The PDK used here is IHP SG13G2 with a modified .lib file: the timing, capacitance and power values were changed, while the .lef, .gds and wire RC files are unchanged. All results below are for the modified .lib, and differ from what the original PDK gives.

===== src/rtl/cpu_pkg.sv =====
// Shared CPU front-end types: fetch FSM encoding, queue entry layout and the NOP word.
package cpu_pkg;

  localparam logic [31:0] INSTR_NOP = 32'h0000_0000;

  typedef enum logic [1:0] {
    StIssue   = 2'd0,
    StWait    = 2'd1,
    StDiscard = 2'd2
  } fetch_state_e;

  typedef struct packed {
    logic [31:0] pc;
    logic [31:0] instr;
  } fq_entry_t;

  function automatic logic [31:0] align_word(input logic [31:0] addr);
    return addr & 32'hFFFF_FFFC;
  endfunction

endpackage


===== src/rtl/fetch_fifo.sv =====
// Small synchronous FIFO holding fetched {pc, instr} entries; flush clears it in one edge.
module fetch_fifo #(
  parameter int unsigned Width = 64,
  parameter int unsigned Depth = 2
) (
  input  logic                   clk_i,
  input  logic                   rst_ni,
  input  logic                   flush_i,
  input  logic                   push_i,
  input  logic [Width-1:0]       wdata_i,
  input  logic                   pop_i,
  output logic                   valid_o,
  output logic [Width-1:0]       rdata_o,
  output logic [$clog2(Depth):0] count_o
);

  localparam int unsigned AddrW = $clog2(Depth);
  localparam int unsigned CntW  = AddrW + 1;

  logic [Width-1:0] mem_q [Depth];
  logic [Width-1:0] mem_d [Depth];
  logic [AddrW-1:0] wptr_q, wptr_d;
  logic [AddrW-1:0] rptr_q, rptr_d;
  logic [CntW-1:0]  count_q, count_d;
  logic             do_pop;

  always_comb begin
    mem_d   = mem_q;
    wptr_d  = wptr_q;
    rptr_d  = rptr_q;
    count_d = count_q;
    do_pop  = pop_i && (count_q != '0);
    if (flush_i) begin
      wptr_d  = '0;
      rptr_d  = '0;
      count_d = '0;
    end else begin
      // The producer never pushes into a full queue, so no overflow guard here.
      if (push_i) begin
        mem_d[wptr_q] = wdata_i;
        wptr_d        = wptr_q + AddrW'(1);
      end
      if (do_pop) begin
        rptr_d = rptr_q + AddrW'(1);
      end
      case ({push_i, do_pop})
        2'b10:   count_d = count_q + CntW'(1);
        2'b01:   count_d = count_q - CntW'(1);
        default: count_d = count_q;
      endcase
    end
  end

  always_ff @(posedge clk_i or negedge rst_ni) begin
    if (!rst_ni) begin
      for (int i = 0; i < int'(Depth); i++) begin
        mem_q[i] <= '0;
      end
      wptr_q  <= '0;
      rptr_q  <= '0;
      count_q <= '0;
    end else begin
      for (int i = 0; i < int'(Depth); i++) begin
        mem_q[i] <= mem_d[i];
      end
      wptr_q  <= wptr_d;
      rptr_q  <= rptr_d;
      count_q <= count_d;
    end
  end

  assign valid_o = (count_q != '0);
  assign rdata_o = mem_q[rptr_q];
  assign count_o = count_q;

endmodule


===== src/rtl/fetch_unit.sv =====
// Instruction fetch: one-outstanding-request FSM, next_pc selection and a decode-side queue.
module fetch_unit
  import cpu_pkg::*;
#(
  parameter logic [31:0] RESET_PC = 32'h0000_0000,
  parameter int unsigned QDEPTH   = 2
) (
  input  logic        clk,
  input  logic        rst_n,
  input  logic [31:0] pc_in,
  output logic [31:0] next_pc,
  input  logic        redirect_valid,
  input  logic [31:0] redirect_addr,
  output logic        imem_req_valid,
  input  logic        imem_req_ready,
  output logic [31:0] imem_req_addr,
  input  logic        imem_rsp_valid,
  input  logic [31:0] imem_rsp_data,
  output logic        fq_valid,
  input  logic        fq_ready,
  output logic [31:0] fq_instr,
  output logic [31:0] fq_pc
);

  localparam int unsigned CntW = $clog2(QDEPTH) + 1;

  fetch_state_e    state_q, state_d;
  logic [31:0]     addr_q, addr_d;
  logic [CntW-1:0] fq_count;
  logic            outstanding;
  logic            room;
  logic            accept;
  logic            push;
  logic            pop;
  logic            head_valid;
  fq_entry_t       push_entry;
  fq_entry_t       head_entry;

  assign outstanding = (state_q != StIssue);
  assign room = ({1'b0, fq_count} + (CntW + 1)'(outstanding)) < (CntW + 1)'(QDEPTH);

  always_comb begin
    state_d        = state_q;
    addr_d         = addr_q;
    imem_req_valid = 1'b0;
    accept         = 1'b0;
    push           = 1'b0;
    unique case (state_q)
      StIssue: begin
        imem_req_valid = rst_n && !redirect_valid && room;
        if (imem_req_valid && imem_req_ready) begin
          accept  = 1'b1;
          addr_d  = pc_in;
          state_d = StWait;
        end
      end
      StWait: begin
        if (redirect_valid) begin
          // A response landing with the redirect is already stale.
          state_d = imem_rsp_valid ? StIssue : StDiscard;
        end else if (imem_rsp_valid) begin
          push    = 1'b1;
          state_d = StIssue;
        end
      end
      StDiscard: begin
        if (imem_rsp_valid) begin
          state_d = StIssue;
        end
      end
      default: state_d = StIssue;
    endcase
  end

  always_comb begin
    if (!rst_n) begin
      next_pc = RESET_PC;
    end else if (redirect_valid) begin
      next_pc = align_word(redirect_addr);
    end else if (accept) begin
      next_pc = pc_in + 32'd4;
    end else begin
      next_pc = pc_in;
    end
  end

  always_ff @(posedge clk or negedge rst_n) begin
    if (!rst_n) begin
      state_q <= StIssue;
      addr_q  <= '0;
    end else begin
      state_q <= state_d;
      addr_q  <= addr_d;
    end
  end

  assign imem_req_addr    = pc_in;
  assign push_entry.pc    = addr_q;
  assign push_entry.instr = imem_rsp_data;
  assign pop              = head_valid && fq_ready && !redirect_valid;

  fetch_fifo #(
    .Width ($bits(fq_entry_t)),
    .Depth (QDEPTH)
  ) u_fifo (
    .clk_i   (clk),
    .rst_ni  (rst_n),
    .flush_i (redirect_valid),
    .push_i  (push),
    .wdata_i (push_entry),
    .pop_i   (pop),
    .valid_o (head_valid),
    .rdata_o (head_entry),
    .count_o (fq_count)
  );

  assign fq_valid = head_valid;
  assign fq_instr = head_valid ? head_entry.instr : INSTR_NOP;
  assign fq_pc    = head_valid ? head_entry.pc : 32'h0000_0000;

endmodule

===== config.mk =====
export PLATFORM = ihp-sg13g2
export DESIGN_NAME = fetch_unit
export DESIGN_NICKNAME = d
export VERILOG_FILES = /design/src/rtl/cpu_pkg.sv /design/src/rtl/fetch_fifo.sv /design/src/rtl/fetch_unit.sv
export SDC_FILE = /design/constraint.sdc
export NUM_CORES = 1
export LEC_CHECK = 0
export BUFFER_PORTS_ARGS = -buffer_cell sg13g2_buf_2
export CAP_MARGIN = 20
export CORE_UTILIZATION = 54
export CTS_CLUSTER_SIZE = 4
export DETAILED_ROUTE_END_ITERATION = 12
export GPL_TIMING_DRIVEN = 0
export LIB_FILES = /design/modified/sg13g2_stdcell_typ_1p20V_25C.lib
export PLACE_DENSITY = 0.92
export SETUP_SLACK_MARGIN = 0.05
export SLEW_MARGIN = 20
export SYNTH_ARGS = -nofsm -noshare
export SYNTH_HDL_FRONTEND = slang
export SYNTH_HIERARCHICAL = 1
export SYNTH_SLANG_ARGS = --single-unit

===== constraint.sdc =====
create_clock -name clk -period 2 [get_ports clk]
set_clock_uncertainty 0.1 [all_clocks]
set_input_delay 0.4 -clock clk [delete_from_list [all_inputs] [get_ports clk]]
set_output_delay 0.4 -clock clk [all_outputs]
set_load 0.01 [all_outputs]

===== ihp-sg13g2_excerpts/config.mk =====
# Excerpt of ihp-sg13g2/config.mk
# A value set with ?= is a default, which the design's own settings replace.
export DONT_USE_CELLS += \
sg13g2_lgcp_1 \
sg13g2_sighold \
sg13g2_slgcp_1 \
sg13g2_dfrbp_2
export IO_PLACER_V ?= Metal2
export IO_PLACER_H ?= Metal3
export CORE_MARGIN ?= 17.5
export PLACE_DENSITY ?= 0.65
export MIN_ROUTING_LAYER    ?= Metal2
export MAX_ROUTING_LAYER    ?= Metal5

===== ihp-sg13g2_excerpts/tech.lef =====
# Excerpt of ihp-sg13g2/lef/sg13g2_tech.lef
LAYER Metal2
  TYPE ROUTING ;
  DIRECTION VERTICAL ;
  PITCH 0.48 ;
  WIDTH 0.20 ;
END Metal2
LAYER Metal3
  TYPE ROUTING ;
  DIRECTION HORIZONTAL ;
  PITCH 0.42 ;
  WIDTH 0.20 ;
END Metal3
LAYER Metal4
  TYPE ROUTING ;
  DIRECTION VERTICAL ;
  PITCH 0.48 ;
  WIDTH 0.20 ;
END Metal4
LAYER Metal5
  TYPE ROUTING ;
  DIRECTION HORIZONTAL ;
  PITCH 0.42 ;
  WIDTH 0.20 ;
END Metal5
# Excerpt of ihp-sg13g2/lef/sg13g2_stdcell.lef
SITE CoreSite
  CLASS CORE ;
  SIZE 0.48 BY 3.78 ;
END CoreSite

===== ihp-sg13g2_excerpts/setRC.tcl =====
# Excerpt of ihp-sg13g2/setRC.tcl
# kohm/um and pF/um, for estimates until the routed wires are extracted.
set_layer_rc -layer Metal2 -resistance 2.53519E-03 -capacitance 1.69121E-04
set_layer_rc -layer Metal3 -resistance 1.54329E-03 -capacitance 1.82832E-04
set_layer_rc -layer Metal4 -resistance 6.31424E-04 -capacitance 1.66454E-04
set_layer_rc -layer Metal5 -resistance 6.84051E-04 -capacitance 8.57431E-05
set_wire_rc -signal -resistance 2.07259E-03 -capacitance 1.73072E-04
set_wire_rc -clock -resistance 2.48603E-03 -capacitance 1.44812E-04

===== ihp-sg13g2_excerpts/modified/cells.lib =====
/* modified .lib (not the original values) */
/* An excerpt, not the whole library; the values are the modified ones that the flow read. It holds,
   for a selection of cell families, the type with the most total area after synthesis (run 1). Some
   cells of the worst setup path after synthesis (run 1) are included. Some of that path's arcs have
   their delay table, with only the index points near the path's slews and loads. Where several
   tables fit an arc's edges, the slowest sets its delay; tables that set no delay on this path are
   left out. Further tables are examples, with their first few index points only. Other cells,
   attributes and tables are omitted. */
/* /design/modified/sg13g2_stdcell_typ_1p20V_25C.lib (modified) */
library (sg13g2_stdcell_typ_1p20V_25C) {
  delay_model : table_lookup;
  capacitive_load_unit (1,pf);
  leakage_power_unit : "1pW";
  time_unit : "1ns";
  voltage_unit : "1V";
  nom_voltage : 1.2;
  power_lut_template (POWER_7x7ds1) {
    variable_1 : input_transition_time;
    variable_2 : total_output_net_capacitance;
  }
  lu_table_template (TIMING_DELAY_7x7ds1) {
    variable_1 : input_net_transition;
    variable_2 : total_output_net_capacitance;
  }
  power_lut_template (passive_POWER_7x1ds1) {
    variable_1 : input_transition_time;
  }
  cell (sg13g2_a21oi_1) {
    area : 9.072;
    cell_leakage_power : 132.793;
    pin (Y) {
      direction : "output";
      function : "!((A1*A2)+B1)";
      timing () {
        related_pin : "A2";
        timing_sense : negative_unate;
        timing_type : combinational;
        cell_rise (TIMING_DELAY_7x7ds1) {
          index_1 ("0.0186, 0.0966");
          index_2 ("0.001, 0.0234");
          values ( \
            "0.048352, 0.164077", \
            "0.0731496, 0.193281" \
          );
        }
      }
    }
    pin (A1) {
      direction : "input";
      capacitance : 0.00289336;
      rise_capacitance : 0.00286648;
      fall_capacitance : 0.00292024;
    }
    pin (A2) {
      direction : "input";
      capacitance : 0.00292751;
      rise_capacitance : 0.00297199;
      fall_capacitance : 0.00288303;
    }
    pin (B1) {
      direction : "input";
      capacitance : 0.00276316;
      rise_capacitance : 0.00283085;
      fall_capacitance : 0.00269548;
    }
  }
  cell (sg13g2_and2_1) {
    area : 9.072;
    cell_leakage_power : 147.243;
    pin (X) {
      direction : "output";
      function : "(A*B)";
      timing () {
        related_pin : "A";
        timing_sense : positive_unate;
        timing_type : combinational;
        cell_rise (TIMING_DELAY_7x7ds1) {
          index_1 ("0.0186, 0.0966, 0.174");
          index_2 ("0.001, 0.0234, 0.039");
          values ( \
            "0.0603307, 0.122925, 0.162694", \
            "0.0896234, 0.153103, 0.192804", \
            "0.108846, 0.173077, 0.212984" \
          );
        }
      }
      internal_power () {
        related_pin : "B";
        rise_power (POWER_7x7ds1) {
          index_1 ("0.0186, 0.0966");
          index_2 ("0.001, 0.0234");
          values ( \
            "0.00786682, 0.00827199", \
            "0.00761862, 0.00798133" \
          );
        }
      }
    }
    pin (A) {
      direction : "input";
      capacitance : 0.00310192;
      rise_capacitance : 0.00310413;
      fall_capacitance : 0.0030997;
    }
    pin (B) {
      direction : "input";
      capacitance : 0.00309407;
      rise_capacitance : 0.00315919;
      fall_capacitance : 0.00302894;
    }
  }
  cell (sg13g2_buf_1) {
    area : 7.2576;
    cell_leakage_power : 158.856;
    pin (X) {
      direction : "output";
      function : "A";
    }
    pin (A) {
      direction : "input";
      capacitance : 0.00242183;
      rise_capacitance : 0.00245322;
      fall_capacitance : 0.00239043;
    }
  }
  cell (sg13g2_buf_2) {
    area : 9.072;
    pin (X) {
      direction : "output";
      function : "A";
      timing () {
        related_pin : "A";
        timing_sense : positive_unate;
        timing_type : combinational;
        cell_rise (TIMING_DELAY_7x7ds1) {
          index_1 ("0.3294, 0.6408");
          index_2 ("0.001, 0.0468");
          values ( \
            "0.114594, 0.172288", \
            "0.150703, 0.215812" \
          );
        }
      }
    }
    pin (A) {
      direction : "input";
      capacitance : 0.00280261;
      rise_capacitance : 0.00284941;
      fall_capacitance : 0.00275581;
    }
  }
  cell (sg13g2_dfrbpq_1) {
    area : 48.9888;
    cell_leakage_power : 536.042;
    pin (Q) {
      direction : "output";
      function : "IQ";
      timing () {
        related_pin : "CLK";
        timing_sense : non_unate;
        timing_type : rising_edge;
        cell_rise (TIMING_DELAY_7x7ds1) {
          index_1 ("0.0186, 0.0966");
          index_2 ("0.001, 0.0234");
          values ( \
            "0.131302, 0.186107", \
            "0.162862, 0.21815" \
          );
        }
      }
    }
    pin (CLK) {
      direction : "input";
      capacitance : 0.0026312;
      rise_capacitance : 0.00282088;
      fall_capacitance : 0.00240989;
      internal_power () {
        rise_power (passive_POWER_7x1ds1) {
          index_1 ("0.0186, 0.0966");
          values ( \
            "0.0149132, 0.0143917" \
          );
        }
      }
    }
    pin (D) {
      direction : "input";
      capacitance : 0.00134864;
      rise_capacitance : 0.00133905;
      fall_capacitance : 0.00135823;
    }
    pin (RESET_B) {
      direction : "input";
      capacitance : 0.00483233;
      rise_capacitance : 0.00484176;
      fall_capacitance : 0.00482446;
    }
    ff (IQ,IQN) {
      clear : "RESET_B'";
      clocked_on : "CLK";
      next_state : "D";
    }
  }
  cell (sg13g2_inv_1) {
    area : 5.4432;
    cell_leakage_power : 104.585;
    pin (Y) {
      direction : "output";
      function : "!(A)";
      timing () {
        related_pin : "A";
        timing_sense : negative_unate;
        timing_type : combinational;
        cell_rise (TIMING_DELAY_7x7ds1) {
          index_1 ("0.0186, 0.0966, 0.174");
          index_2 ("0.001, 0.0234, 0.039");
          values ( \
            "0.0166574, 0.0687665, 0.103791", \
            "0.0322651, 0.103177, 0.139597", \
            "0.040062, 0.130434, 0.171102" \
          );
        }
      }
    }
    pin (A) {
      direction : "input";
      capacitance : 0.00335492;
      rise_capacitance : 0.00341546;
      fall_capacitance : 0.00329438;
    }
  }
  cell (sg13g2_mux2_1) {
    area : 18.144;
    cell_leakage_power : 283.29;
    pin (X) {
      direction : "output";
      function : "(!S*A0)+(S*A1)";
      timing () {
        related_pin : "A0";
        timing_sense : positive_unate;
        timing_type : combinational;
        cell_rise (TIMING_DELAY_7x7ds1) {
          index_1 ("0.0186, 0.0966, 0.174");
          index_2 ("0.001, 0.0234");
          values ( \
            "0.0606548, 0.114873", \
            "0.08792, 0.142394", \
            "0.106474, 0.161633" \
          );
        }
      }
      internal_power () {
        related_pin : "S";
        rise_power (POWER_7x7ds1) {
          index_1 ("0.0186, 0.0966, 0.174");
          index_2 ("0.001, 0.0234, 0.039");
          values ( \
            "0.00943984, 0.00983566, 0.00986426", \
            "0.00934485, 0.0097206, 0.00978134", \
            "0.0093124, 0.00961452, 0.00967858" \
          );
        }
      }
    }
    pin (A0) {
      direction : "input";
      capacitance : 0.00305861;
      rise_capacitance : 0.00310531;
      fall_capacitance : 0.00301189;
    }
    pin (A1) {
      direction : "input";
      capacitance : 0.00317307;
      rise_capacitance : 0.00321959;
      fall_capacitance : 0.00312655;
    }
    pin (S) {
      direction : "input";
      capacitance : 0.00555534;
      rise_capacitance : 0.00560625;
      fall_capacitance : 0.00550443;
    }
  }
  cell (sg13g2_nand4_1) {
    area : 10.8864;
    cell_leakage_power : 154.756;
    pin (Y) {
      direction : "output";
      function : "!(A*B*C*D)";
      timing () {
        related_pin : "B";
        timing_sense : negative_unate;
        timing_type : combinational;
        cell_fall (TIMING_DELAY_7x7ds1) {
          index_1 ("0.0186, 0.0966");
          index_2 ("0.001, 0.0234, 0.039");
          values ( \
            "0.0626764, 0.219294, 0.326948", \
            "0.085452, 0.247478, 0.35566" \
          );
        }
      }
      timing () {
        related_pin : "D";
        timing_sense : negative_unate;
        timing_type : combinational;
        cell_fall (TIMING_DELAY_7x7ds1) {
          index_1 ("0.0186, 0.0966, 0.174");
          index_2 ("0.001, 0.0234");
          values ( \
            "0.0730015, 0.229583", \
            "0.0957387, 0.255187", \
            "0.11132, 0.275824" \
          );
        }
      }
    }
    pin (A) {
      direction : "input";
      capacitance : 0.00264135;
      rise_capacitance : 0.00267027;
      fall_capacitance : 0.00261241;
    }
    pin (B) {
      direction : "input";
      capacitance : 0.00276951;
      rise_capacitance : 0.00285842;
      fall_capacitance : 0.00268059;
    }
    pin (C) {
      direction : "input";
      capacitance : 0.00278674;
      rise_capacitance : 0.00288735;
      fall_capacitance : 0.00268614;
    }
    pin (D) {
      direction : "input";
      capacitance : 0.00275939;
      rise_capacitance : 0.00287157;
      fall_capacitance : 0.00264723;
    }
  }
  cell (sg13g2_nor3_1) {
    area : 9.072;
    cell_leakage_power : 90.3299;
    pin (Y) {
      direction : "output";
      function : "!(A+B+C)";
    }
    pin (A) {
      direction : "input";
      capacitance : 0.00349274;
      rise_capacitance : 0.00344535;
      fall_capacitance : 0.00354011;
    }
    pin (B) {
      direction : "input";
      capacitance : 0.00350582;
      rise_capacitance : 0.00349467;
      fall_capacitance : 0.00351698;
    }
    pin (C) {
      direction : "input";
      capacitance : 0.00336256;
      rise_capacitance : 0.00345237;
      fall_capacitance : 0.00327275;
    }
  }
  cell (sg13g2_nor4_2) {
    area : 21.7728;
    pin (Y) {
      direction : "output";
      function : "!(A+B+C+D)";
      timing () {
        related_pin : "C";
        timing_sense : negative_unate;
        timing_type : combinational;
        cell_rise (TIMING_DELAY_7x7ds1) {
          index_1 ("0.0186, 0.0966, 0.174");
          index_2 ("0.001, 0.0468");
          values ( \
            "0.13083, 0.524104", \
            "0.164686, 0.561459", \
            "0.187444, 0.596191" \
          );
        }
      }
    }
    pin (A) {
      direction : "input";
      capacitance : 0.0066803;
      rise_capacitance : 0.00660313;
      fall_capacitance : 0.00675746;
    }
    pin (B) {
      direction : "input";
      capacitance : 0.00663191;
      rise_capacitance : 0.00661178;
      fall_capacitance : 0.00665202;
    }
    pin (C) {
      direction : "input";
      capacitance : 0.00657959;
      rise_capacitance : 0.00661217;
      fall_capacitance : 0.00654701;
    }
    pin (D) {
      direction : "input";
      capacitance : 0.00641941;
      rise_capacitance : 0.00663367;
      fall_capacitance : 0.00620514;
    }
  }
  cell (sg13g2_o21ai_1) {
    area : 9.072;
    cell_leakage_power : 189.96;
    pin (Y) {
      direction : "output";
      function : "!((A1+A2)*B1)";
      timing () {
        related_pin : "A1";
        timing_sense : negative_unate;
        timing_type : combinational;
        cell_rise (TIMING_DELAY_7x7ds1) {
          index_1 ("0.0186, 0.0966, 0.174");
          index_2 ("0.001, 0.0234, 0.039");
          values ( \
            "0.0935781, 0.313078, 0.463378", \
            "0.133488, 0.358445, 0.509141", \
            "0.159438, 0.397271, 0.548519" \
          );
        }
      }
    }
    pin (A1) {
      direction : "input";
      capacitance : 0.00293325;
      rise_capacitance : 0.00301384;
      fall_capacitance : 0.00285266;
    }
    pin (A2) {
      direction : "input";
      capacitance : 0.00290632;
      rise_capacitance : 0.00306896;
      fall_capacitance : 0.00274368;
    }
    pin (B1) {
      direction : "input";
      capacitance : 0.00279238;
      rise_capacitance : 0.00287067;
      fall_capacitance : 0.00271409;
    }
  }
  cell (sg13g2_or2_1) {
    area : 9.072;
    cell_leakage_power : 142.47;
    pin (X) {
      direction : "output";
      function : "(A+B)";
      timing () {
        related_pin : "A";
        timing_sense : positive_unate;
        timing_type : combinational;
        cell_rise (TIMING_DELAY_7x7ds1) {
          index_1 ("0.0186, 0.0966");
          index_2 ("0.001, 0.0234, 0.039");
          values ( \
            "0.082859, 0.179841, 0.243688", \
            "0.13749, 0.235241, 0.299166" \
          );
        }
      }
    }
    pin (A) {
      direction : "input";
      capacitance : 0.00283906;
      rise_capacitance : 0.00282819;
      fall_capacitance : 0.00284992;
    }
    pin (B) {
      direction : "input";
      capacitance : 0.00264169;
      rise_capacitance : 0.0027013;
      fall_capacitance : 0.00258206;
    }
  }
  cell (sg13g2_xor2_1) {
    area : 14.5152;
    cell_leakage_power : 181.121;
    pin (X) {
      direction : "output";
      function : "(A^B)";
      timing () {
        related_pin : "B";
        timing_sense : positive_unate;
        timing_type : combinational;
        when : "!A";
        cell_fall (TIMING_DELAY_7x7ds1) {
          index_1 ("0.0966, 0.174, 0.3294");
          index_2 ("0.001, 0.0234, 0.039");
          values ( \
            "0.145831, 0.226894, 0.273034", \
            "0.173463, 0.256565, 0.303258", \
            "0.212637, 0.299796, 0.346576" \
          );
        }
      }
    }
    pin (A) {
      direction : "input";
      capacitance : 0.00718159;
      rise_capacitance : 0.00726706;
      fall_capacitance : 0.0070961;
    }
    pin (B) {
      direction : "input";
      capacitance : 0.00641951;
      rise_capacitance : 0.00652096;
      fall_capacitance : 0.00631806;
    }
  }
}

The following results are with the modified .lib, not the original.
# --- After elaboration in Yosys (flattened, before gate mapping) ---
# Cells that the tools add are included.
# Widths: inputs -> output; s select.
totals:
  ff_bits: 166
  input_bits: 102
  out_inout_bits: 130
  word_cells: 69
op_classes:
  n_addsub: 6
  order_cmp: 4
  eq_ne: 5
  mux: 28
  bitwise_logic: 3
  reduce_logical: 16
op_table:
  columns: ["op", "count"]
  rows:
  - ["$mux 64", 4]
  - ["$mux 32", 5]
  - ["$bwmux 128", 1]
  - ["$demux 64 s1", 1]
  - ["$add 32x3->32 const B", 1]
  - ["$mux 1", 10]
  - ["$mux 2", 5]
  - ["$reduce_bool 2->1", 4]
  - ["$logic_and 1x1->1", 7]
  - ["$pmux 2 s3", 1]
  - ["$eq 2x1->1 const B", 2]
  - ["$eq 2x2->1 const B", 2]
  - ["$ge 2x2->1 const B", 2]
  - ["$not 1->2", 2]
  - ["$pmux 2 s2", 1]
  - ["$reduce_and 2->1", 2]
  - ["$add 2x1->3", 1]
  - ["$lt 3x2->1 const B", 1]
  - ["$reduce_bool 3->1", 1]
  - ["$add 1x1->1 const B", 2]
  - ["$add 2x1->2 const B", 1]
  - ["$logic_not 2->1", 1]
  - ["$lt 2x1->1 const B", 1]
  - ["$ne 2x2->1 const B", 1]
  - ["other kinds (3)", 3]

# --- Depth between registers and ports, before layout ---
# Gate-level depths: netlist (run 1).
depth:
  word_depth: 10
  depth_mapped: 9
  mapped_depth_nobuf: 5

# --- Cells and area by module ---
# The synthesis (run 1) kept the hierarchy.
modules_own_cells:
  columns: ["module", "n_inst", "cells_per_inst", "area_each_um2", "seq_area_each_um2"]
  rows:
  - ["fetch_fifo", 1, 366, 10579.8, 6466.5]
  - ["fetch_unit", 1, 361, 4989.6, 1665.6]

# --- Least setup slack after synthesis (run 1) ---
# Ideal clock, no wire load.
synth_path:
  path_kind: "input to output"
  start: "in pc_in[11]"
  end: "out next_pc[29]"
  arrival_ns: 1.494
  t_required_ns: 1.500
  path_slack_ns: 0.006
  stages: 6
  path_buffers: 1
  cell_sequence: "nand4_1 -> nor4_2 -> buf_2 -> nand4_1 -> xor2_1 -> a21oi_1"
synth_between:
  elab_chain_len: 4
synth_rtl:
  columns: ["item", "line", "source"]
  rows:
  - ["start, declared", "fetch_unit.sv:10", "input logic [31:0] pc_in,"]
  - ["$add 32x3->32", "fetch_unit.sv:81", "next_pc = pc_in + 32'd4;"]
  - ["$mux 32", "fetch_unit.sv:80", "end else if (accept) begin"]
  - ["$mux 32", "fetch_unit.sv:78", "end else if (redirect_valid) begin"]
  - ["$mux 32", "fetch_unit.sv:76", "if (!rst_n) begin"]
  - ["end, declared", "fetch_unit.sv:11", "output logic [31:0] next_pc,"]
# No other way between the ends.

# --- Worst setup path after layout (run 1) ---
layout_path:
  start: "in pc_in[5]"
  end: "out next_pc[31]"
# Same word-level chain as after synthesis.

# --- Cells and area after synthesis (run 1), for the excerpt's cell types ---
synth_cells_by_type:
  columns: ["lib_cell", "count", "total_area_um2"]
  rows:
  - ["dfrbpq_1", 166, 8132.1]
  - ["mux2_1", 214, 3882.8]
  - ["and2_1", 73, 662.3]
  - ["buf_1", 63, 457.2]
  - ["o21ai_1", 38, 344.7]
  - ["a21oi_1", 31, 281.2]
  - ["xor2_1", 19, 275.8]
  - ["nand4_1", 15, 163.3]
  - ["buf_2", 9, 81.6]
  - ["nor3_1", 7, 63.5]
  - ["or2_1", 4, 36.3]
  - ["inv_1", 6, 32.7]
  - ["nor4_2", 1, 21.8]
  - ["types not in the excerpt (16)", 81, 1134.0]
  - ["all cells", 727, 15569.4]

# --- Worst setup path after synthesis (run 1), arc by arc ---
# Ideal clock, no wire load.
synth_launch:
  path_kind: "input to output"
  input_arrival_ns: 0.4000
synth_path_arcs:
  columns: ["lib_cell", "pins", "edge_in_out", "in_slew_ns", "fanout", "load_cap_pF", "cell_delay_ns"]
  rows:
  - ["nand4_1", "D to Y", "rise to fall", 0.0000, 3, 0.0135, 0.1546]
  - ["nor4_2", "C to Y", "fall to rise", 0.1587, 9, 0.0257, 0.4022]
  - ["buf_2", "A to X", "rise to rise", 0.4001, 10, 0.0275, 0.1572]
  - ["nand4_1", "B to Y", "rise to fall", 0.0578, 1, 0.0063, 0.1119]
  - ["xor2_1", "B to X", "fall to fall", 0.1047, 1, 0.0029, 0.1555]
  - ["a21oi_1", "A2 to Y", "fall to rise", 0.0694, 1, 0.0100, 0.1121]
synth_path_end:
  arrival_ns: 1.4936
  t_required_ns: 1.5000
  path_slack_ns: 0.0064

The following results are with the modified .lib, not the original.
==> results.rst, run 1 <==
.. list-table::
   :header-rows: 1

   * - Metric
     - Value
   * - Class of the tightest hold or removal check
     - register to register
   * - Termination of the worst setup path
     - next_pc[31]
   * - Setup repair after global routing missed its margin
     - yes
   * - Number of buffers inserted by hold repair at cts
     - 0
   * - Count of pins over their slew limit
     - 0
   * - Setup crit start
     - pc_in[5]
   * - Crit Path Class
     - input port to output port
   * - Initial antenna violation count
     - 0
   * - Post-route Metal2 wirelength
     - between 15000 and 20000 µm
   * - Most common cell in the netlist
     - mux2_1
   * - Cell Pwr Density
     - between 600 and 700 nW/µm²
   * - Placed wire-length estimate
     - 27800 µm
   * - Max_cap viols
     - 0
   * - Global-route usage over all layers
     - approximately an eighth
   * - Final-report hold violation count
     - 0
   * - Actual transition at the worst max-transition pin
     - 0.328 ns
   * - Violations in the final reports
     - fanout limit, setup timing
   * - Data required time at the worst endpoint
     - ~1.5 ns
   * - Max Fanout on Critical Path
     - 5
   * - Main combinational cell family by area after synthesis
     - multiplexers
   * - Clock network latency to the later pin of the worst-skew pair
     - around 0.27 ns
   * - TritonCTS clock tree
     - built
   * - Inst Count DP
     - about 1000
   * - Sequential area share after synthesis
     - 52.2%
   * - Vias in the first global route
     - approximately 7200
   * - Mux cell area share after synthesis
     - about a quarter
   * - Post-route core utilization
     - between 70% and 80%
   * - Final routed wirelength across all metal layers
     - roughly 38000 µm
   * - Metal3 wire length
     - 17100 µm
   * - Sort of element at the end of the critical path
     - output port
   * - Reg clk slew, reported paths
     - around 0.020 ns
   * - Highest attainable clock frequency
     - about 480 MHz
   * - Layout cell share with drive strength beyond 1
     - between 30 and 40%
   * - Floorplan die area
     - around 42000 µm²
   * - Initial drt markers
     - around 400
   * - Final weighted congestion in routability-driven placement
     - roughly 0.61
   * - Worst reg2reg startpoint
     - state_q[0]$_DFFE_PN0P_
   * - Total number of placement rows
     - 44
   * - Post-synthesis instance total
     - 727
   * - Number of standard cells in the final layout excluding fillers
     - ~1100
   * - Layout Area Growth over Synthesis
     - 33.2%
   * - Warnings, synthesis
     - 4
   * - Die Ht
     - 205 µm
   * - R2r setup slk
     - roughly 0.11 ns
   * - Area of the mapped netlist
     - about 16000 µm²
   * - Synthesized flop and latch total
     - 166
   * - Clock Tree Buf Depth
     - 3
   * - Reg2Reg Capture Point
     - u_fifo/mem_q[97]$_DFFE_PN0P_
   * - Most instantiated cells after synthesis
     - mux2_1, dfrbpq_1, and2_1, buf_1, o21ai_1
   * - Post-Syn Nets
     - approximately 830
   * - Complex-gate fraction of the synthesized area
     - approximately 4.1%
   * - Sink Count
     - ~170
   * - Sequence of cells on the critical path
     - buf_16, nand3_1, nor4_2, buf_2, buf_8, buf_16, buf_16, nand4_1, xor2_1, a21oi_1, buf_2
   * - Cell accounting for the most synthesized area
     - dfrbpq_1
   * - Metal4 WL post-DR
     - 1610 µm
   * - Largest net degree at the start of global routing
     - 17
   * - Arr. time, crit path
     - 1.60 ns
   * - Leakage power total
     - approximately 860 nW
   * - Synth top area share
     - between 50% and 60%
   * - Status
     - finished, violations left
   * - Distinct cells, synth
     - 29
   * - Drt drc
     - 0
   * - Total Power
     - approximately 13 mW
   * - Register-to-Register Path Depth
     - 9
   * - Dominant cell type by count on the critical path
     - buf_16
   * - DRT antenna net count
     - 0
   * - Number of buffers inserted during clock tree synthesis
     - 49
   * - Largest cells by area after synthesis
     - dfrbpq_1, mux2_1, and2_1, buf_1, o21ai_1
   * - Number of iterations in the first detailed-routing pass
     - 5
   * - Number of well taps
     - 0
   * - Final Cell Area
     - a little over 20000 µm²
   * - Effective utilization at floorplan
     - 55.2%
   * - Count of port buffers added during placement
     - ~230
   * - First-pass GRT wire length
     - between 50000 and 60000 µm
   * - Grt total ovfl
     - 0
   * - Number of ports placed on the die boundary
     - about 230
   * - Main synth FF type
     - dfrbpq_1
   * - Max transition margin
     - just under 90%
   * - Total via count in the routed design
     - 6958
   * - Highest ir drop seen on vdd
     - roughly 10 mV
   * - Routed len/inst
     - ~33 µm
   * - Crit-path slowest cell
     - nor4_2
   * - Crit start category
     - input port
   * - Diodes inserted
     - 0
   * - Htree depth
     - 5
   * - Clock period minus final worst setup slack
     - around 2.1 ns
   * - Nets@finish
     - 1227
   * - Number of max-fanout violations in the final report
     - 1
   * - Avg Synthesized Cell Area
     - about 21 µm²
   * - Share of the cycle needed by the critical path after routing
     - 105%
   * - Via-to-Cell Ratio
     - around 6
   * - Post-synthesis simple-gate area fraction
     - 9.50%
   * - Core Area
     - approximately 28000 µm²
   * - Setup-failing EPs final
     - 16
   * - Largest incremental delay on the critical path
     - 0.25 ns
   * - Die span in x
     - roughly 200 µm
   * - WHS
     - between 0.15 and 0.2 ns
   * - Clock tree root driver cell
     - buf_8
   * - Post-synthesis share of cell area spent on xor and xnor gates
     - 2.89%
   * - Final WS setup
     - -0.104 ns
   * - Area after detailed placement
     - between 15000 and 20000 µm²
-- per-stage QoR --
step	setup TNS, ns	worst slack (ns)
after floorplan	0	0.0545
after global placement	-94.33	-1.56
after detailed placement	-76.66	-0.822
after CTS	-0.0567	-0.0310
after global routing	-1.67	-0.148
final	-0.441	-0.104
-- timing repair --
action	in CTS	in global routing
endpoints found under the setup margin	160	169
pin swaps	29	29
setup buffers	31	18
resized for setup	69	33
-- routing by layer --
metal / global-route usage [%] / part of all wire [%]
Metal2: 28.8 / 50
Metal3: 18.6 / 45
Metal4: 0.286 / 4.3
Metal5: 0 / 0
-- critical path: cells and delay by family --
family | cells | cell delay, ns
xor+xnor | 1 | 0.20
buf+inv | 6 | 0.37
compound gates | 1 | 0.08
simple gates | 3 | 0.55
-- worst min-delay path by stage --
stage,from,endpoint,depth (start not counted)
finish,u_fifo/mem_q[76]$_DFFE_PN0P_,u_fifo/mem_q[76]$_DFFE_PN0P_,1
global route,imem_rsp_valid,state_q[1]$_DFFE_PN0P_,2
CTS,imem_rsp_valid,state_q[1]$_DFFE_PN0P_,2
detailed placement,u_fifo/mem_q[73]$_DFFE_PN0P_,u_fifo/mem_q[73]$_DFFE_PN0P_,1
global placement,u_fifo/mem_q[116]$_DFFE_PN0P_,u_fifo/mem_q[116]$_DFFE_PN0P_,1
floorplan,u_fifo/mem_q[100]$_DFFE_PN0P_,u_fifo/mem_q[100]$_DFFE_PN0P_,1
-- kinds of logic (layout without fill, tap and decap cells) --
logic type             count (synthesis)  count (layout)
AND/OR/NAND/NOR                      155             155
buffers and inverters                 85             487
multiplexers                         220             220
XOR/XNOR                              31              31
AO/OA/AOI/OAI                         70              70
flip-flops                           166             166
-- layout make-up --
type	instances	area (µm²)
Fill cell	1083	7440
Clock buffer	55	1560
Inverter	6	34.5
Timing Repair Buffer	347	3430
Multi-Input combinational cell	476	6640
Sequential cell	166	8140
Buffer	79	934
-- power breakdown --
group | internal, mW | switching (mW)
registers | 7.00 | 0.217
clock network | 3.37 | 1.10
logic | 0.689 | 0.373
total | 11.1 | 1.69
-- flip-flops by register name, indices dropped and copies added, names as in the netlist --
| name | cells |
|---|---|
| u_fifo/mem_q | 128 |
| addr_q | 32 |
| state_q | 2 |
| u_fifo/count_o | 2 |
| u_fifo/rptr_q | 1 |
| u_fifo/wptr_q | 1 |
-- placed cells by master, fill, tap and decap left out, drive strengths merged --
cell    netlist  layout
a21o          1       1
nand2b        2       2
and2         73      73
nor2          7       7
nand3b        1       1
o21ai        38      38
nand3         8       8
dfrbpq      166     166
nor4          6       6
xnor2        12      12
and3          5       5
buf          79     481
nand4        15      15
nor2b         6       6
a21oi        31      31
nor3          8       8
and4          5       5
mux2        220     220
nand2        15      15
or2           4       4
xor2         19      19
inv           6       6
Power figures use the tool's default switching activity.
==> inputs of run 2 (changes only) <==
--- a/config.mk
+++ b/config.mk
@@ -5,9 +5,12 @@
 export SDC_FILE = /design/constraint.sdc
 export NUM_CORES = 1
 export LEC_CHECK = 0
+export ABC_AREA = 1
 export BUFFER_PORTS_ARGS = -buffer_cell sg13g2_buf_2
 export CAP_MARGIN = 20
-export CORE_UTILIZATION = 54
+export CORE_MARGIN = 18
+export CORE_UTILIZATION = 55
+export CTS_CLUSTER_DIAMETER = 150
 export CTS_CLUSTER_SIZE = 4
 export DETAILED_ROUTE_END_ITERATION = 12
 export GPL_TIMING_DRIVEN = 0
The following results are with the modified .lib, not the original.
==> run 2 against run 1 <==
Effect of this change: the flow still finishes with violations (fanout limit, setup timing); die area up 5.1%; global-route usage up 0.46 points; synthesized area up 6.9%; design area up 3.7%; sequential power up 3.2%; first-iteration DRC count up 39%; setup slack worse by 0.30 ns; hold slack better by 0.0048 ns; sequential share of layout area down 1.4 points; clock power about the same.
==> results.rst, run 2 <==
.. list-table::
   :header-rows: 1

   * - Metric
     - Value
   * - Clock period minus final worst setup slack
     - 2.41 ns (+0.305 ns)
   * - Final-report hold violation count
     - 0 (unchanged)
   * - Synth top area share
     - 48.9% (-3.4 points)
   * - Via-to-Cell Ratio
     - 5.85 (-5.0%)
   * - Total via count in the routed design
     - 8950 (+29%)
   * - Initial drt markers
     - 553 (+39%)
   * - R2r setup slk
     - 0.55 ns (+0.44 ns)
   * - Initial antenna violation count
     - 0 (unchanged)
   * - Total buffers and inverters traversed by the critical path
     - 22 (+16)
   * - Final routed wirelength across all metal layers
     - 40800 µm (+8.0%)
   * - Status
     - finished, violations left
   * - Inst Count DP
     - 1431 (+39%)
   * - Largest incremental delay on the critical path
     - 0.09 ns (-0.16 ns)
   * - Warnings, synthesis
     - 4 (unchanged)
   * - Most frequent cells in the layout
     - nand2_1, buf_2, inv_1
   * - Register-to-Register Path Depth
     - 9 (unchanged)
   * - Number of standard cells in the final layout excluding fillers
     - 1529 (+35%)
   * - Highest attainable clock frequency
     - 415 MHz (-13%)
   * - Number of ports placed on the die boundary
     - 232 (unchanged)
   * - Sort of element at the end of the critical path
     - output port
   * - Die Ht
     - 210 µm (+2.5%)
   * - Max_cap viols
     - 0 (unchanged)
   * - Layout cell share with drive strength beyond 1
     - 25.4% (-6.6 points)
   * - DRT antenna net count
     - 0 (unchanged)
   * - Main synth FF type
     - dfrbpq_1
   * - Most common cell in the netlist
     - nand2_1
   * - Distinct cells, synth
     - 24 (-17%)
   * - Cell accounting for the most synthesized area
     - dfrbpq_1
   * - Max Fanout on Critical Path
     - 4 (-1)
   * - Crit-path slowest cell
     - nand4_1
   * - Number of stages on the worst hold path
     - 2 (+1)
   * - Largest net degree at the start of global routing
     - 17 (unchanged)
   * - GRT Max-Usage Layer
     - Metal2
   * - Clock network latency to the later pin of the worst-skew pair
     - 0.27 ns (about the same)
   * - Core Area
     - 29500 µm² (+4.6%)
   * - Htree depth
     - 5 (unchanged)
   * - TritonCTS clock tree
     - built
   * - Final weighted congestion in routability-driven placement
     - 0.604 (-1.2%)
   * - Area of the mapped netlist
     - 16600 µm² (+6.9%)
   * - Sequential area share after synthesis
     - 48.9% (-3.4 points)
   * - Share of the cycle needed by the critical path after routing
     - 120% (+15 points)
   * - Number of buffers inserted by hold repair at cts
     - 0 (unchanged)
   * - Cell Pwr Density
     - 640 nW/µm² (+4.1%)
   * - Worst reg2reg startpoint
     - state_q[0]$_DFFE_PN0P_
   * - Clock tree root driver cell
     - buf_8
   * - Number of max-fanout violations in the final report
     - 1 (unchanged)
   * - Setup repair after global routing missed its margin
     - yes
   * - Avg Synthesized Cell Area
     - 14.9 µm² (-30%)
   * - First-pass GRT wire length
     - 62000 µm (+12%)
   * - Kind of cell adding the most delay to the critical path
     - buffers and inverters
   * - Leakage power total
     - 903 nW (+4.4%)
   * - Crit start category
     - input port
   * - Arr. time, crit path
     - 1.91 ns (+0.31 ns)
   * - Int Pwr
     - 11.6 mW (+4.7%)
   * - Count of pins over their slew limit
     - 0 (unchanged)
   * - Data required time at the worst endpoint
     - 1.50 ns (about the same)
   * - Global routing Metal3 resource utilization
     - 18.7% (+0.12 points)
   * - Highest ir drop seen on vdd
     - 15.0 mV (+54%)
   * - Total number of placement rows
     - 45 (+2.3%)
   * - Grt Metal4 use
     - 0.709% (+0.42 points)
   * - Number of iterations in the first detailed-routing pass
     - 5 (unchanged)
   * - Post-route core utilization
     - 73.0% (-0.61 points)
   * - Number of buffers inserted during clock tree synthesis
     - 49 (unchanged)
   * - Reg2Reg Capture Point
     - u_fifo/mem_q[97]$_DFFE_PN0P_
   * - Class of the tightest hold or removal check
     - register to register
   * - Power share of the clock group
     - 32.4% (-2.7 points)
   * - Placed wire-length estimate
     - 31100 µm (+12%)
   * - Dominant cell type by count on the critical path
     - buf_1
   * - Largest register FFs
     - 128 (unchanged)
   * - Post-synthesis instance total
     - 1114 (+53%)
   * - Biggest register
     - u_fifo/mem_q
   * - Fraction of Metal2 tracks used by global routing
     - 30.4% (+1.6 points)
   * - Largest registers in the final layout
     - u_fifo/mem_q x128, addr_q x32
   * - Worst slack after detailed placement
     - -1.28 ns (-0.454 ns)
   * - Hold path endpoint
     - addr_q[28]$_DFFE_PN0P_
   * - Clock Tree Buf Depth
     - 3 (unchanged)
   * - Total Power
     - 13.8 mW (+8.0%)
   * - Synthesized flop and latch total
     - 166 (unchanged)
   * - Most instantiated cells after synthesis
     - nand2_1, inv_1, o21ai_1, dfrbpq_1, mux2_1
   * - Violations in the final reports
     - fanout limit, setup timing
   * - Hold path startpoint
     - addr_q[28]$_DFFE_PN0P_
   * - Reg clk slew, reported paths
     - 0.02 ns (about the same)
   * - Grt total ovfl
     - 0 (unchanged)
   * - Final WS setup
     - -0.409 ns (-0.305 ns)
   * - Reg power frac
     - 54.1% (-2.5 points)
   * - Floorplan die area
     - 44100 µm² (+5.1%)
   * - Number of well taps
     - 0 (unchanged)
   * - Layout Area Growth over Synthesis
     - 29.2%
   * - Drt drc
     - 0 (unchanged)
   * - Routed len/inst
     - 26.7 µm (-20%)
   * - Actual transition at the worst max-transition pin
     - 0.274 ns (-0.0533 ns)
   * - Count of port buffers added during placement
     - 229 (unchanged)
   * - Setup-failing EPs final
     - 21 (+5)
   * - Diodes inserted
     - 0 (unchanged)
   * - Effective utilization at floorplan
     - 56.5% (+1.2 points)
   * - Nets@finish
     - 1627 (+33%)
   * - Sink Count
     - 166 (unchanged)
   * - Crit Path Class
     - input port to output port
   * - Die span in x
     - 210 µm (+2.5%)
   * - Switch share
     - 15.9% (+2.6 points)
   * - Total of fill cells in the finished design
     - 1259 (+16%)
   * - Largest cells by area after synthesis
     - dfrbpq_1, nand2_1, o21ai_1, mux2_1, inv_1
   * - Combinational cell fraction of total power
     - 13.5% (+5.2 points)
   * - WHS
     - 0.159 ns (+0.00483 ns)
   * - Global-route usage over all layers
     - 12.1% (+0.46 points)
   * - Post-Syn Nets
     - 1216 (+47%)
   * - Power dissipated by switching net loads
     - 2.19 mW (+29%)
   * - Max transition margin
     - 89.1% (+2.1 points)
   * - Commonest non-fill, non-tap cell in the layout
     - nand2_1
   * - Vias in the first global route
     - 8919 (+23%)
-- run 2: worst reg2reg max path, stage delays in order, from the launching register on --
cell      delay [ns]
dfrbpq_2        0.16
nand4_1         0.17
inv_1           0.11
nand3b_1        0.09
buf_4           0.08
buf_16          0.06
buf_2           0.16
buf_16          0.09
buf_1           0.12
o21ai_1         0.17
-- run 2: worst max path at each step --
stage,start,to,slack (ns),depth (start not counted)
after detailed placement,rst_n,next_pc[31],-1.28,24
final,rst_n,next_pc[11],-0.41,29
after floorplan,rst_n,next_pc[31],-0.12,17
after global routing,u_fifo/count_o[1]$_DFFE_PN0P_,next_pc[28],-0.53,24
after CTS,rst_n,next_pc[11],-0.43,31
after global placement,rst_n,next_pc[28],-1.74,19
-- run 2: what timing repair did --
action / in CTS / in global routing
setup buffers: 37 / 11
pin swaps: 9 / 11
resized for setup: 32 / 33
setup endpoints to repair: 59 / 94
-- run 2: final cells by class --
class                   instances  area, µm²  area share [%]
plain buffers                  94       1270            5.91
flip-flops and latches        166       8140            37.8
multi-input cells             638       6100            28.4
repair buffers                361       3220            15.0
clock buffers                  55       1560            7.25
inverters                     215       1230            5.70
-- run 2: per-layer routing --
metal   part of all wire (%)  vias to the layer above  routed length (µm)
Metal1                     -                     4441                   -
Metal2                    50                     4133               20300
Metal3                    44                      376               18000
Metal4                   6.1                        0                2490
Metal5                     0                        -                   0
-- run 2: kinds of logic (layout without fill, tap and decap cells) --
kind of cell / after synthesis / count (layout) / share of synthesized area [%]
compound gates: 219 / 219 / 12.4
xor+xnor: 3 / 3 / 0.262
flops: 166 / 166 / 48.9
mux: 69 / 69 / 7.52
simple gates: 347 / 347 / 15.9
buf+inv: 310 / 725 / 15.1
-- run 2: per-stage QoR --
step	TNS [ns]	instance area [µm²]
final	-6.16	21500
after global routing	-8.60	21500
after CTS	-6.29	21400
after detailed placement	-44.17	19400
after global placement	-65.80	18800
after floorplan	-0.746	16700
-- run 2: power groups by stage --
stage	combinational (mW)	clock, mW	sequential (mW)
after detailed placement	1.82	0	7.48
after global placement	1.70	0	7.46
after global routing	2.05	4.62	7.49
final	1.86	4.46	7.45
after CTS	1.86	4.47	7.44
after floorplan	1.09	0	7.41
==> inputs of run 3 (changes only) <==
--- a/config.mk
+++ b/config.mk
@@ -9,14 +9,14 @@
 export BUFFER_PORTS_ARGS = -buffer_cell sg13g2_buf_2
 export CAP_MARGIN = 20
 export CORE_MARGIN = 18
-export CORE_UTILIZATION = 55
+export CORE_UTILIZATION = 45
 export CTS_CLUSTER_DIAMETER = 150
 export CTS_CLUSTER_SIZE = 4
 export DETAILED_ROUTE_END_ITERATION = 12
 export GPL_TIMING_DRIVEN = 0
 export LIB_FILES = /design/modified/sg13g2_stdcell_typ_1p20V_25C.lib
-export PLACE_DENSITY = 0.92
-export SETUP_SLACK_MARGIN = 0.05
+export PLACE_DENSITY = 0.79
+export SETUP_SLACK_MARGIN = 0.02
 export SLEW_MARGIN = 20
 export SYNTH_ARGS = -nofsm -noshare
 export SYNTH_HDL_FRONTEND = slang
The following results are with the modified .lib, not the original.
==> run 3 against run 2 <==
Effect of this change: the run still ends with fanout limit, setup timing unresolved; critical path depth down 3; via count down 5.0%; core utilization down 14 points; clock power about the same; sequential share of layout area up 0.084 points; power down 0.14%; cell count down 0.20%; wire length down 0.12%; largest cell class unchanged.
==> results.rst, run 3 (synthesized netlist as in run 2, its figures left out) <==
.. list-table::
   :header-rows: 1

   * - Metric
     - Value
   * - Status
     - finished, violations left
   * - Violations in the final reports
     - fanout limit, setup timing
   * - Largest net degree at the start of global routing
     - 17 (unchanged)
   * - Number of iterations in the first detailed-routing pass
     - 4 (-1)
   * - Floorplan die area
     - 52100 µm² (+18%)
   * - Setup TNS Final
     - -5.44 ns (+0.719 ns)
   * - TritonCTS clock tree
     - built
   * - Total number of placement rows
     - 50 (+11%)
   * - Number of ports placed on the die boundary
     - 232 (unchanged)
   * - R2r setup slk
     - 0.53 ns (-0.02 ns)
   * - Clock Tree Buf Depth
     - 3 (unchanged)
   * - Total Power
     - 13.7 mW (-0.14%)
   * - Initial antenna violation count
     - 0 (unchanged)
   * - Max Fanout on Critical Path
     - 6 (+2)
   * - Cell Pwr Density
     - 641 nW/µm² (+0.10%)
   * - Arr. time, crit path
     - 1.90 ns (about the same)
   * - Clock period minus final worst setup slack
     - 2.40 ns (-0.00527 ns)
   * - Number of max-fanout violations in the final report
     - 1 (unchanged)
   * - Routed len/inst
     - 26.7 µm (about the same)
   * - Biggest register
     - u_fifo/mem_q
   * - Crit Path Class
     - input port to output port
   * - Power dissipated by switching net loads
     - 2.17 mW (-0.81%)
   * - Drt drc
     - 0 (unchanged)
   * - Initial drt markers
     - 466 (-16%)
   * - Layout Area Growth over Synthesis
     - 28.9%
   * - Data required time at the worst endpoint
     - 1.50 ns (about the same)
   * - DRT antenna net count
     - 0 (unchanged)
   * - Die Ht
     - 228 µm (+8.7%)
   * - Most frequent cells in the layout
     - nand2_1, buf_2, inv_1
   * - Htree depth
     - 5 (unchanged)
   * - Placed wire-length estimate
     - 31800 µm (+2.2%)
   * - Layout cell share with drive strength beyond 1
     - 24.6% (-0.87 points)
   * - Highest ir drop seen on vdd
     - 8.58 mV (-43%)
   * - Power share of the clock group
     - 32.5% (about the same)
   * - Via-to-Cell Ratio
     - 5.57 (-4.9%)
   * - Number of well taps
     - 0 (unchanged)
   * - Number of buffers inserted by hold repair at cts
     - 0 (unchanged)
   * - Switch share
     - 15.8% (-0.11 points)
   * - Core Area
     - 36300 µm² (+23%)
   * - Int Pwr
     - 11.6 mW (about the same)
   * - Final routed wirelength across all metal layers
     - 40800 µm (-0.12%)
   * - Highest attainable clock frequency
     - 416 MHz (+0.22%)
   * - Max transition margin
     - 88.8% (-0.31 points)
   * - Class of the tightest hold or removal check
     - register to register
   * - Combinational cell fraction of total power
     - 13.4% (about the same)
   * - Sort of element at the end of the critical path
     - output port
   * - Largest registers in the final layout
     - u_fifo/mem_q x128, addr_q x32
   * - Setup-failing EPs final
     - 21 (unchanged)
   * - Setup repair after global routing missed its margin
     - yes
   * - Nets@finish
     - 1624 (-0.18%)
   * - Grt total ovfl
     - 0 (unchanged)
   * - Total via count in the routed design
     - 8499 (-5.0%)
   * - Die span in x
     - 228 µm (+8.7%)
   * - Crit start category
     - input port
   * - Sink Count
     - 166 (unchanged)
   * - Final WS setup
     - -0.403 ns (+0.00527 ns)
   * - Largest register FFs
     - 128 (unchanged)
   * - Effective utilization at floorplan
     - 45.9% (-11 points)
   * - Crit-path slowest cell
     - nand4_1
   * - Largest incremental delay on the critical path
     - 0.11 ns (+0.02 ns)
   * - Share of the cycle needed by the critical path after routing
     - 120% (-0.26 points)
   * - Clock tree root driver cell
     - buf_8
   * - Diodes inserted
     - 0 (unchanged)
   * - Count of port buffers added during placement
     - 229 (unchanged)
   * - Number of buffers inserted during clock tree synthesis
     - 49 (unchanged)
   * - Commonest non-fill, non-tap cell in the layout
     - nand2_1
   * - Worst slack after detailed placement
     - -1.24 ns (+0.0325 ns)
   * - Reg power frac
     - 54.1% (about the same)
   * - Final-report hold violation count
     - 0 (unchanged)
   * - First-pass GRT wire length
     - 61600 µm (-0.67%)
   * - Count of pins over their slew limit
     - 0 (unchanged)
   * - Vias in the first global route
     - 8922 (+0.034%)
   * - Max_cap viols
     - 0 (unchanged)
   * - Leakage power total
     - 1410 nW (+56%)
   * - Reg clk slew, reported paths
     - 0.02 ns (about the same)
   * - Clock network latency to the later pin of the worst-skew pair
     - 0.27 ns (about the same)
   * - Final weighted congestion in routability-driven placement
     - 0.588 (-2.7%)
   * - Global-route usage over all layers
     - 10.3% (-1.8 points)
   * - Actual transition at the worst max-transition pin
     - 0.282 ns (+0.00780 ns)
[run 3: worst paths after layout]
path	depth (start not counted)	to	start
setup reg to reg	10	u_fifo/mem_q[2]$_DFFE_PN0P_	state_q[1]$_DFFE_PN0P_
hold reg to reg	1	addr_q[1]$_DFFE_PN0P_	addr_q[1]$_DFFE_PN0P_
hold / removal	1	addr_q[1]$_DFFE_PN0P_	addr_q[1]$_DFFE_PN0P_
min in group asynchronous	2	u_fifo/mem_q[46]$_DFFE_PN0P_	rst_n
max in group asynchronous	6	u_fifo/mem_q[123]$_DFFE_PN0P_	rst_n
setup / recovery	26	next_pc[24]	redirect_valid
[run 3: power groups by stage]
stage	Sequential [mW]	Clock, mW	Combinational [mW]
floorplan	7.41	0	1.09
global placement	7.47	0	1.72
detailed placement	7.47	0	1.82
CTS	7.44	4.49	1.85
global route	7.48	4.65	2.04
finish	7.44	4.46	1.84
[run 3: area by class of cell]
class / count / area [µm²]
plain buffers: 94 / 1270
clock buffers: 55 / 1560
fillers: 1983 / 14800
inverters: 215 / 1230
multi-input cells: 638 / 6090
flip-flops and latches: 166 / 8140
repair buffers: 358 / 3170
[run 3: through the flow]
stage	hold slack (ns)	std cells	utilization, %	area [µm²]
after floorplan	0.135	1114	-	16700
after global placement	0.147	1343	51.7	18800
after detailed placement	0.154	1430	53.5	19400
after CTS	0.155	1531	59.1	21400
after global routing	0.157	1526	59.1	21500
final	0.156	1526	59.1	21500
[run 3: metal layers]
layer | routed length [µm] | track usage (%)
Metal5 | 0 | 0
Metal2 | 20600 | 25.1
Metal4 | 1500 | 0.143
Metal3 | 18700 | 16.8
[run 3: timing repair]
item                                    CTS  global route
pin swaps                                 7            12
setup buffers                            58            11
endpoints found under the setup margin   40            34
gates resized for setup                  25            27
[run 3: worst max-delay path: cells and delay by family]
family	cells	cell delay, ns
and+or+nand+nor	9	0.65
buffers and inverters	17	0.83
